<file path="src/rtl/axi_excl_monitor.sv">
// AXI exclusive-access monitor: snoops AR/AW handshakes, keeps one reservation per ID
// and reports pass/fail of each exclusive write. Optional counters: AXI_EXCL_MONITOR_STATS_EN.
module axi_excl_monitor #(
    parameter int ADDR_WIDTH = 16,
    parameter int ID_WIDTH   = 4,
    parameter int GRAN_BITS  = 6
) (
    input  logic                     aclk,
    input  logic                     aresetn,
    input  logic                     arvalid,
    input  logic                     arready,
    input  logic [ID_WIDTH-1:0]      arid,
    input  logic [ADDR_WIDTH-1:0]    araddr,
    input  logic                     arlock,
    input  logic                     awvalid,
    input  logic                     awready,
    input  logic [ID_WIDTH-1:0]      awid,
    input  logic [ADDR_WIDTH-1:0]    awaddr,
    input  logic                     awlock,
    output logic                     chk_valid,
    output logic [ID_WIDTH-1:0]      chk_id,
    output logic                     chk_exokay,
    output logic                     chk_fail,
    output logic [2**ID_WIDTH-1:0]   resv_valid
`ifdef AXI_EXCL_MONITOR_STATS_EN
    ,
    output logic [15:0]              stat_pass,
    output logic [15:0]              stat_fail
`endif
);

    localparam int NUM_IDS = 2**ID_WIDTH;

    // Tags are kept as the full-width shifted address; the upper GRAN_BITS bits are
    // always zero and get trimmed by synthesis, while every address bit stays consumed.
    typedef logic [ADDR_WIDTH-1:0] tag_t;

    logic [NUM_IDS-1:0] entry_valid;
    tag_t               entry_tag [NUM_IDS];
    logic [NUM_IDS-1:0] entry_valid_next;
    tag_t               entry_tag_next [NUM_IDS];

    logic ar_hs;
    logic aw_hs;
    tag_t ar_tag;
    tag_t aw_tag;
    logic wr_hit;
    logic excl_pass;
    logic excl_fail;
    logic clear_en;

    assign ar_hs  = arvalid & arready;
    assign aw_hs  = awvalid & awready;
    assign ar_tag = araddr >> GRAN_BITS;
    assign aw_tag = awaddr >> GRAN_BITS;

    assign wr_hit    = entry_valid[awid] && (entry_tag[awid] == aw_tag);
    assign excl_pass = aw_hs & awlock & wr_hit;
    assign excl_fail = aw_hs & awlock & ~wr_hit;
    assign clear_en  = aw_hs & (~awlock | wr_hit);

    // Write-side clearing uses pre-cycle state; the AR reservation is applied last so a
    // same-cycle reservation survives a write to its own granule.
    always_comb begin
        entry_valid_next = entry_valid;
        for (int i = 0; i < NUM_IDS; i++) begin
            entry_tag_next[i] = entry_tag[i];
            if (clear_en && entry_valid[i] && (entry_tag[i] == aw_tag)) begin
                entry_valid_next[i] = 1'b0;
            end
        end
        if (ar_hs && arlock) begin
            entry_valid_next[arid] = 1'b1;
            entry_tag_next[arid]   = ar_tag;
        end
    end

    always_ff @(posedge aclk or negedge aresetn) begin
        if (!aresetn) begin
            entry_valid <= '0;
            for (int i = 0; i < NUM_IDS; i++) begin
                entry_tag[i] <= '0;
            end
        end else begin
            entry_valid <= entry_valid_next;
            for (int i = 0; i < NUM_IDS; i++) begin
                entry_tag[i] <= entry_tag_next[i];
            end
        end
    end

    always_ff @(posedge aclk or negedge aresetn) begin
        if (!aresetn) begin
            chk_valid  <= 1'b0;
            chk_id     <= '0;
            chk_exokay <= 1'b0;
            chk_fail   <= 1'b0;
        end else begin
            chk_valid  <= aw_hs;
            chk_id     <= aw_hs ? awid : '0;
            chk_exokay <= excl_pass;
            chk_fail   <= excl_fail;
        end
    end

    assign resv_valid = entry_valid;

`ifdef AXI_EXCL_MONITOR_STATS_EN
    always_ff @(posedge aclk or negedge aresetn) begin
        if (!aresetn) begin
            stat_pass <= '0;
            stat_fail <= '0;
        end else begin
            if (excl_pass && (stat_pass != 16'hFFFF)) begin
                stat_pass <= stat_pass + 16'd1;
            end
            if (excl_fail && (stat_fail != 16'hFFFF)) begin
                stat_fail <= stat_fail + 16'd1;
            end
        end
    end
`endif

endmodule
</file>
<file path="config.mk">
export PLATFORM = asap7
export DESIGN_NAME = axi_excl_monitor
export DESIGN_NICKNAME = d
export VERILOG_FILES = /design/src/rtl/axi_excl_monitor.sv
export SDC_FILE = /design/constraint.sdc
export NUM_CORES = 1
export LEC_CHECK = 0
export ABC_AREA = 1
export BUFFER_PORTS_ARGS = -buffer_cell BUFx2_ASAP7_75t_R
export CORE_ASPECT_RATIO = 0.6
export CORE_UTILIZATION = 55
export CORNER = TC
export CTS_CLUSTER_SIZE = 16
export DETAILED_ROUTE_END_ITERATION = 6
export PLACE_DENSITY = 0.85
export REMOVE_ABC_BUFFERS = 1
export SLEW_MARGIN = 20
export SYNTH_ARGS = -nofsm -noshare
export SYNTH_HDL_FRONTEND = slang
export SYNTH_SLANG_ARGS = --single-unit
export TNS_END_PERCENT = 5
</file>
<file path="constraint.sdc">
# times in ps, capacitances in fF
create_clock -name aclk -period 660 [get_ports aclk]
set_input_delay 0 -clock aclk [delete_from_list [all_inputs] [get_ports aclk]]
set_output_delay 0 -clock aclk [all_outputs]
set_load 5 [all_outputs]
</file>
==> results of run 1 <==
state kept, by name, summed over array words and instances (netlist names):
name	cells
chk_fail	1
entry_tag	160
chk_exokay	1
chk_valid	1
resv_valid	16
chk_id	4
metal layers:
metal  global-route usage  share of wire  up-vias
M1                      -              -     4961
M2                 0.3392           0.32     7975
M3                 0.2572           0.45     1424
M4                0.06936           0.20      141
M5                0.02969          0.025       12
M6                      0         0.0020        4
M7                      0         0.0010        -
layout by cell type (no fill, tap or decap), types with 4 or more instances in the layout:
master	Yosys	routed
BUFx2	71	109
AO21x1	193	193
OAI21x1	98	98
NAND2x1	104	104
BUFx8	0	4
XOR2x2	77	77
DFFASRHQNx1	183	183
OR3x1	10	10
BUFx16f	0	16
OR4x1	7	7
NOR2x1	213	213
OA21x2	5	5
AOI21x1	116	116
AO22x1	11	11
BUFx10	0	4
INVx1	128	128
AND3x1	36	36
XNOR2x2	29	29
TIEHIx1	1	183
BUFx3	13	8
NAND3x1	4	4
AND2x2	41	41
INVx4	1	4
NOR3x1	17	17
AO221x1	16	16
OR5x1	12	12
OAI22x1	9	9
area by class of cell:
cell class | instances | area [um^2]
fill | 1662 | 134.5
multi-input combinational | 1013 | 107.1
sequential | 183 | 69.37
timing repair buffer | 119 | 9.521
tie | 183 | 8.004
clock buffer | 27 | 6.765
inverter | 132 | 5.905
tap | 106 | 3.091
clock inverter | 4 | 0.3645
logic make-up after synthesis:
kind of cell           Yosys count  share of synthesized area
flip-flops                     183                     0.3601
AND/OR/NAND/NOR                452                     0.2162
other                            1                  0.0002270
AO/OA/AOI/OAI                  455                     0.2516
buffers and inverters          240                    0.08363
XOR/XNOR                       106                    0.08825
metrics by stage:
| stage | setup WS, ps | util |
|---|---|---|
| 2_1_floorplan | 262.6 | - |
| 3_3_place_gp | 136.2 | 0.5769 |
| 3_5_place_dp | 132.5 | 0.5769 |
| 4_1_cts | 195.7 | 0.6083 |
| 5_1_grt | 135.7 | 0.6097 |
| 6_report | 149.1 | 0.6097 |
worst min-delay path: cells and delay by family:
family	cells	cell delay, ps
buffers and inverters	6	119
power by group:
part,switching [W],internal (W),leakage [nW]
clock network,0.000138,0.000215,10.8
logic,0.000176,0.000190,91.1
registers,0.0000830,0.000380,35.3
total,0.000397,0.000784,137
final timing paths:
path	startpoint	end	depth (start not counted)
worst max-delay path	awid[0]	resv_valid[2]	18
worst min-delay path	aresetn	entry_tag[101]	6
max in group asynchronous	aresetn	entry_tag[41]	6
worst min register to register	resv_valid[3]	resv_valid[3]	1
min in group aclk	awid[3]	chk_id[3]	4
worst max register to register	entry_tag[162]	resv_valid[2]	14
==> flow_summary.json, run 1 <==
{
  "hold_violations": 2,
  "worstPathRequired_ps": 712,
  "cts_buffer_depth": 2,
  "cts.root.buffer_cell": "BUFx8",
  "slowest_delay_ps": 59,
  "finalSetupTns_ps": 0,
  "io_buffers": 58,
  "routed_wl_um": 4994,
  "timing.hold.ws_ps": -0.8443,
  "ir_drop_uv": 2201,
  "placedInstanceArea_um2": 198.8,
  "min_period_ps": 510.9,
  "synthTopCellsByCount": "213 x NOR2x1, 193 x AO21x1, 183 x DFFASRHQNx1, 128 x INVx1, 116 x AOI21x1",
  "drc": 0,
  "worst_pin_slew_ps": 269.1,
  "cp-start-kind": "primary input",
  "rows": 53,
  "syn_area_per_cell_um2": 0.1341,
  "crit_path_end_kind": "flip-flop",
  "dpl.hpwl_um": 3257,
  "track_usage": 0.1407,
  "cp.arrival_ps": 563,
  "overflow": 0,
  "critical_path_class": "in -> reg",
  "ys_types": 38,
  "p_total_w": 0.001182,
  "yosysMostFrequentCell": "NOR2x1",
  "cts_buffers": 17,
  "final_area_um2": 210.1,
  "setup_violations": 0,
  "crit_family": "buffers and inverters",
  "cts_tree": "done",
  "grt_max_degree": 104,
  "slew_headroom": 0.1590,
  "wl_m4_um": 1000,
  "initial_core_util": 0.5590,
  "die_y_um": 16.50,
  "clk_pin_slew_ps": 15,
  "gp_congestion": 0.6276,
  "path_buf_inv": 6,
  "finClkSkew_ps": 9.887,
  "areaGrowthSynthToFinish_pct": 9.082,
  "die_x_um": 26.16,
  "synthArstFlopShare": 1.000,
  "slowest_stage": "AOI21x1",
  "hold_class": "in -> async",
  "cts_max_level": 4,
  "seq_area_frac_synth": 0.3601,
  "final_cells": 1767,
  "synth_top_cell_by_area": "DFFASRHQNx1",
  "core_area_um2": 344.6,
  "rsz0062_at_grt": "no",
  "clkSinkCount": 183,
  "netlist.area_leader.share": 0.3601,
  "status": "complete, but fails checks",
  "clk_latency_ps": 84,
  "critPathMaxFanout": 41,
  "fmax_mhz": 1957,
  "firstDrtPassIters": 4,
  "power_density_nw_per_um2": 5623,
  "drtIter0Drc": 408,
  "post-cts-setup-buffers": 0,
  "r2r_slack_ps": 220,
  "path_cells": "BUFx2 -> BUFx3 -> INVx5 -> BUFx24 -> AOI21x1 -> OAI21x1 -> NAND2x2 -> INVx2 -> NOR2x1 -> OAI21x1 -> NAND2x1 -> NOR2x1 -> NAND2x1 -> NOR2x1 -> AOI21x1 -> BUFx6f -> NOR3x1 -> OAI21x1",
  "grt_pass1_wl_um": 7284,
  "postCtsHoldBufs": 49,
  "die_area_um2": 431.6,
  "wl_per_cell_um": 2.826,
  "leakagePower_nw": 137.2,
  "antenna_cells": 0,
  "ys.flop_type": "DFFASRHQNx1",
  "violations": "negative hold slack",
  "maxCapViolations": 0,
  "wl_m2_um": 1623,
  "ys_warn_count": 1,
  "synth-seq-cells": 183,
  "fin_crit_sh": 0.7740,
  "synthesis.area_um2": 192.6,
  "num_vias": 14520,
  "grt_pass1_vias": 12510,
  "antenna_left": 0,
  "viasPerCell": 8.216,
  "netlist_instances": 1437,
  "slew_viol_final": 0,
  "drive_gt1_frac": 0.1890,
  "place_inst": 1685,
  "route.m3.wl_um": 2228,
  "synth.area.top_cells": "DFFASRHQNx1 36%, NOR2x1 9.7%, AO21x1 8.8%",
  "ios": 71,
  "nets": 1697
}
(Power assumes the default switching activity.)
==> run 2, diff against run 1 <==
PLACE_DENSITY = 0.88   (was 0.85)
clock period = 430 ps   (was 660 ps; I/O delays follow)
==> flow_summary.json, run 2 (synthesized netlist as in run 1, its figures left out) <==
{
  "cts_max_level": 4,
  "r2r-start": "entry_tag[4]",
  "finalSetupTns_ps": 0,
  "leakagePower_nw": 141.2,
  "critical_path_class": "in -> reg",
  "track_usage": 0.1445,
  "rsz0062_at_grt": "no",
  "grt_max_degree": 99,
  "cts_buffers": 17,
  "crit_family": "simple AND/OR/NAND/NOR gates",
  "hold_class": "in -> async",
  "startpoint": "awid[0]",
  "power_density_nw_per_um2": 8496,
  "num_vias": 14460,
  "cts_tree": "done",
  "antenna_left": 0,
  "wl_m2_um": 1579,
  "antenna_cells": 0,
  "io_buffers": 58,
  "rows": 53,
  "fillers": 1606,
  "violations": "negative hold slack",
  "viasPerCell": 8.065,
  "cp.arrival_ps": 435,
  "min_period_ps": 381.1,
  "ir_drop_uv": 3756,
  "finClkSkew_ps": 8.324,
  "cts.root.buffer_cell": "BUFx8",
  "drive_gt1_frac": 0.2015,
  "critPathMaxFanout": 60,
  "routed_wl_um": 5114,
  "core_area_um2": 344.6,
  "final_common_cell": "NOR2x1",
  "worst_pin_slew_ps": 215.2,
  "wl_m4_um": 1147,
  "die_area_um2": 431.6,
  "timing.final.ws_setup_ps": 48.93,
  "largest_reg_flops": 160,
  "path_buf_inv": 4,
  "cp-start-kind": "primary input",
  "gp_congestion": 0.6287,
  "nets": 1722,
  "overflow": 0,
  "hold_violations": 1,
  "dpl.hpwl_um": 3491,
  "areaGrowthSynthToFinish_pct": 10.85,
  "placedInstanceArea_um2": 201.7,
  "status": "complete, but fails checks",
  "clkSinkCount": 183,
  "grt_pass1_wl_um": 7467,
  "utilization": 0.6196,
  "pre_cts_slack_ps": 42.11,
  "maxCapViolations": 0,
  "drtIter0Drc": 345,
  "final_area_um2": 213.5,
  "slowest_stage": "NAND2x1",
  "final_cell_mix": "213 x NOR2x1, 193 x AO21x1, 183 x DFFASRHQNx1, 183 x TIEHIx1, 128 x INVx1",
  "crit_path_frequent_cell": "NAND2x1",
  "slew_headroom": 0.3276,
  "top_register": "entry_tag",
  "slowest_delay_ps": 62,
  "initial_core_util": 0.5590,
  "fin_crit_sh": 0.8862,
  "fmax_mhz": 2624,
  "clk_latency_ps": 84,
  "worstPathRequired_ps": 484,
  "setup_violations": 0,
  "grt_pass1_vias": 12800,
  "drc": 0,
  "die_x_um": 26.16,
  "route.m3.wl_um": 2277,
  "timing.hold.ws_ps": -0.6875,
  "slew_viol_final": 0,
  "ios": 71,
  "wl_per_cell_um": 2.852,
  "cts_buffer_depth": 2,
  "path_cells": "BUFx2 -> BUFx3 -> BUFx24 -> NAND2x1 -> NAND2x1 -> NAND3x1 -> AOI21x1 -> OAI21x1 -> NAND2x1 -> NAND2x1 -> NOR2x1 -> AOI21x1 -> BUFx3 -> NOR3x1 -> OAI21x1",
  "clk_pin_slew_ps": 13,
  "die_y_um": 16.50,
  "firstDrtPassIters": 4,
  "crit_path_end_kind": "flip-flop"
}
run 2: changes by cell type in the layout (fill, tap and decap cells not counted), sizes merged:
| cell | delta |
|---|---|
| CKINVDC | +2 |
| BUF | +19 |
| INV | +5 |
run 2: repair_timing:
| action | 4_1_cts | 5_1_grt |
|---|---|---|
| hold endpoints to repair | 281 | 13 |
| hold buffers | 52 | 1 |
| setup buffers | 0 | 0 |
run 2: path summary, 6_finish.rpt:
kind / to / depth (start not counted) / slack (ps)
min reg2reg: resv_valid[1] / 1 / 58
max in group asynchronous: entry_tag[210] / 7 / 295
min: entry_tag[65] / 6 / -0.7
max reg2reg: resv_valid[7] / 14 / 55
min in group aclk: entry_tag[37] / 4 / 3
max: resv_valid[7] / 15 / 49
run 2: layout make-up:
type / instances / area (um^2) / share of cell area
tie: 183 / 8.004 / 0.03748
clock inverter: 11 / 1.458 / 0.006828
tap: 106 / 3.091 / 0.01447
multi-input combinational: 1013 / 107.1 / 0.5016
clock buffer: 21 / 5.992 / 0.02806
sequential: 183 / 69.37 / 0.3249
inverter: 132 / 5.905 / 0.02765
timing repair buffer: 144 / 12.60 / 0.05899
run 2: worst register-to-register path, delay by kind of cell (launching register included):
family	cells	stage delay [ps]
DFF	1	75
buffers and inverters	2	53
and+or+nand+nor	7	133
AOI/OAI and AO/OA	5	91
run 2: layer usage:
layer | up-vias | track usage | part of all wire
M1 | 5012 | - | -
M2 | 7779 | 0.3482 | 0.31
M3 | 1550 | 0.2651 | 0.45
M4 | 111 | 0.07710 | 0.22
M5 | 8 | 0.02313 | 0.019
M6 | 0 | 0 | 0.0025
M7 | - | 0 | 0
run 2: metrics by stage:
stage / cells / power (W)
4_1_cts: 1791 / 0.001800
5_1_grt: 1793 / 0.001853
3_5_place_dp: 1707 / 0.001265
2_1_floorplan: 1511 / 0.001139
6_report: 1793 / 0.001814
3_3_place_gp: 1707 / 0.001252
run 2: where the power goes:
group          total (W)  switching (W)  internal (W)
clock network   0.000534       0.000226      0.000308
registers       0.000713       0.000131      0.000582
logic           0.000567       0.000272      0.000294
total            0.00181       0.000629       0.00118
==> run 3, diff against run 2 <==
ABC_AREA = unset   (was 1)
==> flow_summary.json, run 3 <==
{
  "drive_gt1_frac": 0.3413,
  "largest_reg_flops": 160,
  "min_period_ps": 422.9,
  "slowest_delay_ps": 80,
  "power_density_nw_per_um2": 8188,
  "antenna_cells": 0,
  "cts_tree": "done",
  "cts.root.buffer_cell": "BUFx8",
  "clkSinkCount": 183,
  "crit_path_end_kind": "flip-flop",
  "ys.flop_type": "DFFASRHQNx1",
  "synthesis.area_um2": 184.7,
  "worst_pin_slew_ps": 174.6,
  "grt_max_degree": 144,
  "slew_headroom": 0.4545,
  "violations": "negative hold slack",
  "pre_cts_slack_ps": 21.09,
  "core_area_um2": 331.3,
  "ios": 71,
  "r2r_slack_ps": 7,
  "dpl.hpwl_um": 3621,
  "rsz0062_at_grt": "no",
  "num_vias": 14900,
  "cp.arrival_ps": 495,
  "synthTopCellsByCount": "183 x DFFASRHQNx1, 147 x NAND2x1, 143 x AO21x1, 125 x INVx1, 87 x OA21x2",
  "wl_m2_um": 1578,
  "top_register": "entry_tag",
  "viasPerCell": 8.610,
  "drtIter0Drc": 613,
  "initial_core_util": 0.5574,
  "track_usage": 0.1537,
  "nets": 1664,
  "cts_buffers": 17,
  "synth.area.top_cells": "DFFASRHQNx1 38%, XNOR2x2 7.5%, NAND2x1 7.0%",
  "slew_viol_final": 0,
  "syn_area_per_cell_um2": 0.1361,
  "leakagePower_nw": 147.8,
  "worstPathRequired_ps": 502,
  "ir_drop_uv": 3426,
  "routed_wl_um": 5385,
  "slowest_stage": "OR4x2",
  "io_buffers": 58,
  "synth_top_cell_by_area": "DFFASRHQNx1",
  "fmax_mhz": 2365,
  "grt_pass1_vias": 12640,
  "ys_warn_count": 1,
  "gp_congestion": 0.6805,
  "seq_area_frac_synth": 0.3756,
  "overflow": 0,
  "final_cells": 1730,
  "worstReg2RegEnd": "chk_fail",
  "place_inst": 1636,
  "critPathMaxFanout": 17,
  "final_cell_mix": "183 x DFFASRHQNx1, 183 x TIEHIx1, 147 x NAND2x1, 143 x AO21x1, 125 x INVx1",
  "die_x_um": 25.66,
  "drc": 0,
  "antenna_left": 0,
  "status": "complete, but fails checks",
  "wl_m4_um": 1276,
  "rows": 52,
  "route.m3.wl_um": 2386,
  "finalSetupTns_ps": 0,
  "maxCapViolations": 0,
  "finClkSkew_ps": 9.438,
  "placedInstanceArea_um2": 195.3,
  "cts_buffer_depth": 2,
  "ff2ff_path_depth": 9,
  "hold_violations": 2,
  "timing.hold.ws_ps": -2.582,
  "ys_types": 40,
  "cp-start-kind": "flip-flop",
  "netlist_instances": 1357,
  "path_cells": "NAND2x1 -> OA211x2 -> OR4x1 -> NAND3x1 -> XNOR2x2 -> OR5x1 -> OR4x2 -> AND3x1 -> BUFx2",
  "areaGrowthSynthToFinish_pct": 12.29,
  "fin_crit_sh": 0.9835,
  "die_y_um": 16.19,
  "clk_latency_ps": 85,
  "firstDrtPassIters": 4,
  "timing.final.ws_setup_ps": 7.102,
  "yosysMostFrequentCell": "DFFASRHQNx1",
  "cts_max_level": 4,
  "post-cts-setup-buffers": 0,
  "synth-seq-cells": 183,
  "wl_per_cell_um": 3.113,
  "r2r-start": "entry_tag[176]",
  "die_area_um2": 415.5,
  "hold_class": "in -> async",
  "clk_pin_slew_ps": 15,
  "critical_path_class": "reg -> reg",
  "setup_violations": 0,
  "final_area_um2": 207.4,
  "netlist.area_leader.share": 0.3756,
  "grt_pass1_wl_um": 7706,
  "synthArstFlopShare": 1.000
}
[run 3: critical path: cells and delay by family (launching register included)]
kind | cells | cell delay [ps]
buf+inv | 1 | 19
xor+xnor | 1 | 39
flops | 1 | 77
simple gates | 6 | 235
compound gates | 1 | 36
[run 3: metal layers]
metal / GRT usage / vias up / part of all wire
M3: 0.2839 / 1815 / 0.44
M5: 0.02827 / 12 / 0.024
M2: 0.3503 / 7936 / 0.29
M1: - / 4948 / -
M4: 0.09585 / 182 / 0.24
M7: 0 / - / 0.00037
M6: 0 / 2 / 0.0020
[run 3: timing repair]
action | 4_1_cts | 5_1_grt
gates resized for setup | 0 | 0
endpoints found under the hold margin | 211 | 26
hold buffers | 63 | 1
[run 3: cell type report]
cell class,count,area [um^2]
fill,1597,123.9
multi-input combinational,946,101.4
tap,104,3.033
clock inverter,1,0.07290
timing repair buffer,159,13.06
tie,183,8.004
sequential,183,69.37
inverter,126,5.526
clock buffer,28,6.911
[run 3: how the worst max path moves through the flow]
| stage | startpoint | endpoint | slack, ps | cells past startpoint |
|---|---|---|---|---|
| 2_1_floorplan | entry_tag[41] | resv_valid[1] | 66 | 8 |
| 3_3_place_gp | awid[1] | resv_valid[3] | 24 | 10 |
| 3_5_place_dp | awid[2] | resv_valid[3] | 21 | 10 |
| 4_1_cts | entry_tag[176] | chk_fail | 17 | 9 |
| 5_1_grt | entry_tag[9] | chk_fail | 8 | 9 |
| 6_report | entry_tag[176] | chk_fail | 7 | 9 |
[run 3: logic make-up (layout without fill, tap and decap cells)]
group / after synthesis / after routing / share of synthesized area
XOR/XNOR: 136 / 136 / 0.1181
buffers and inverters: 227 / 314 / 0.07508
flip-flops: 183 / 183 / 0.3756
AO/OA/AOI/OAI: 368 / 368 / 0.2135
AND/OR/NAND/NOR: 442 / 442 / 0.2174
other: 1 / 183 / 0.0002368
[run 3: power by group]
| group | switching [W] | leakage (nW) | internal (W) |
|---|---|---|---|
| Sequential | 0.0000944 | 32.9 | 0.000529 |
| Clock | 0.000204 | 10.6 | 0.000332 |
| Combinational | 0.000244 | 104 | 0.000294 |
| Total | 0.000543 | 148 | 0.00116 |
[run 3: through the flow]
stage / utilization / power (W)
final: 0.6259 / 0.001698
after global placement: 0.5895 / 0.001131
after global routing: 0.6259 / 0.001727
after CTS: 0.6244 / 0.001680
after detailed placement: 0.5895 / 0.001141
after floorplan: - / 0.001014
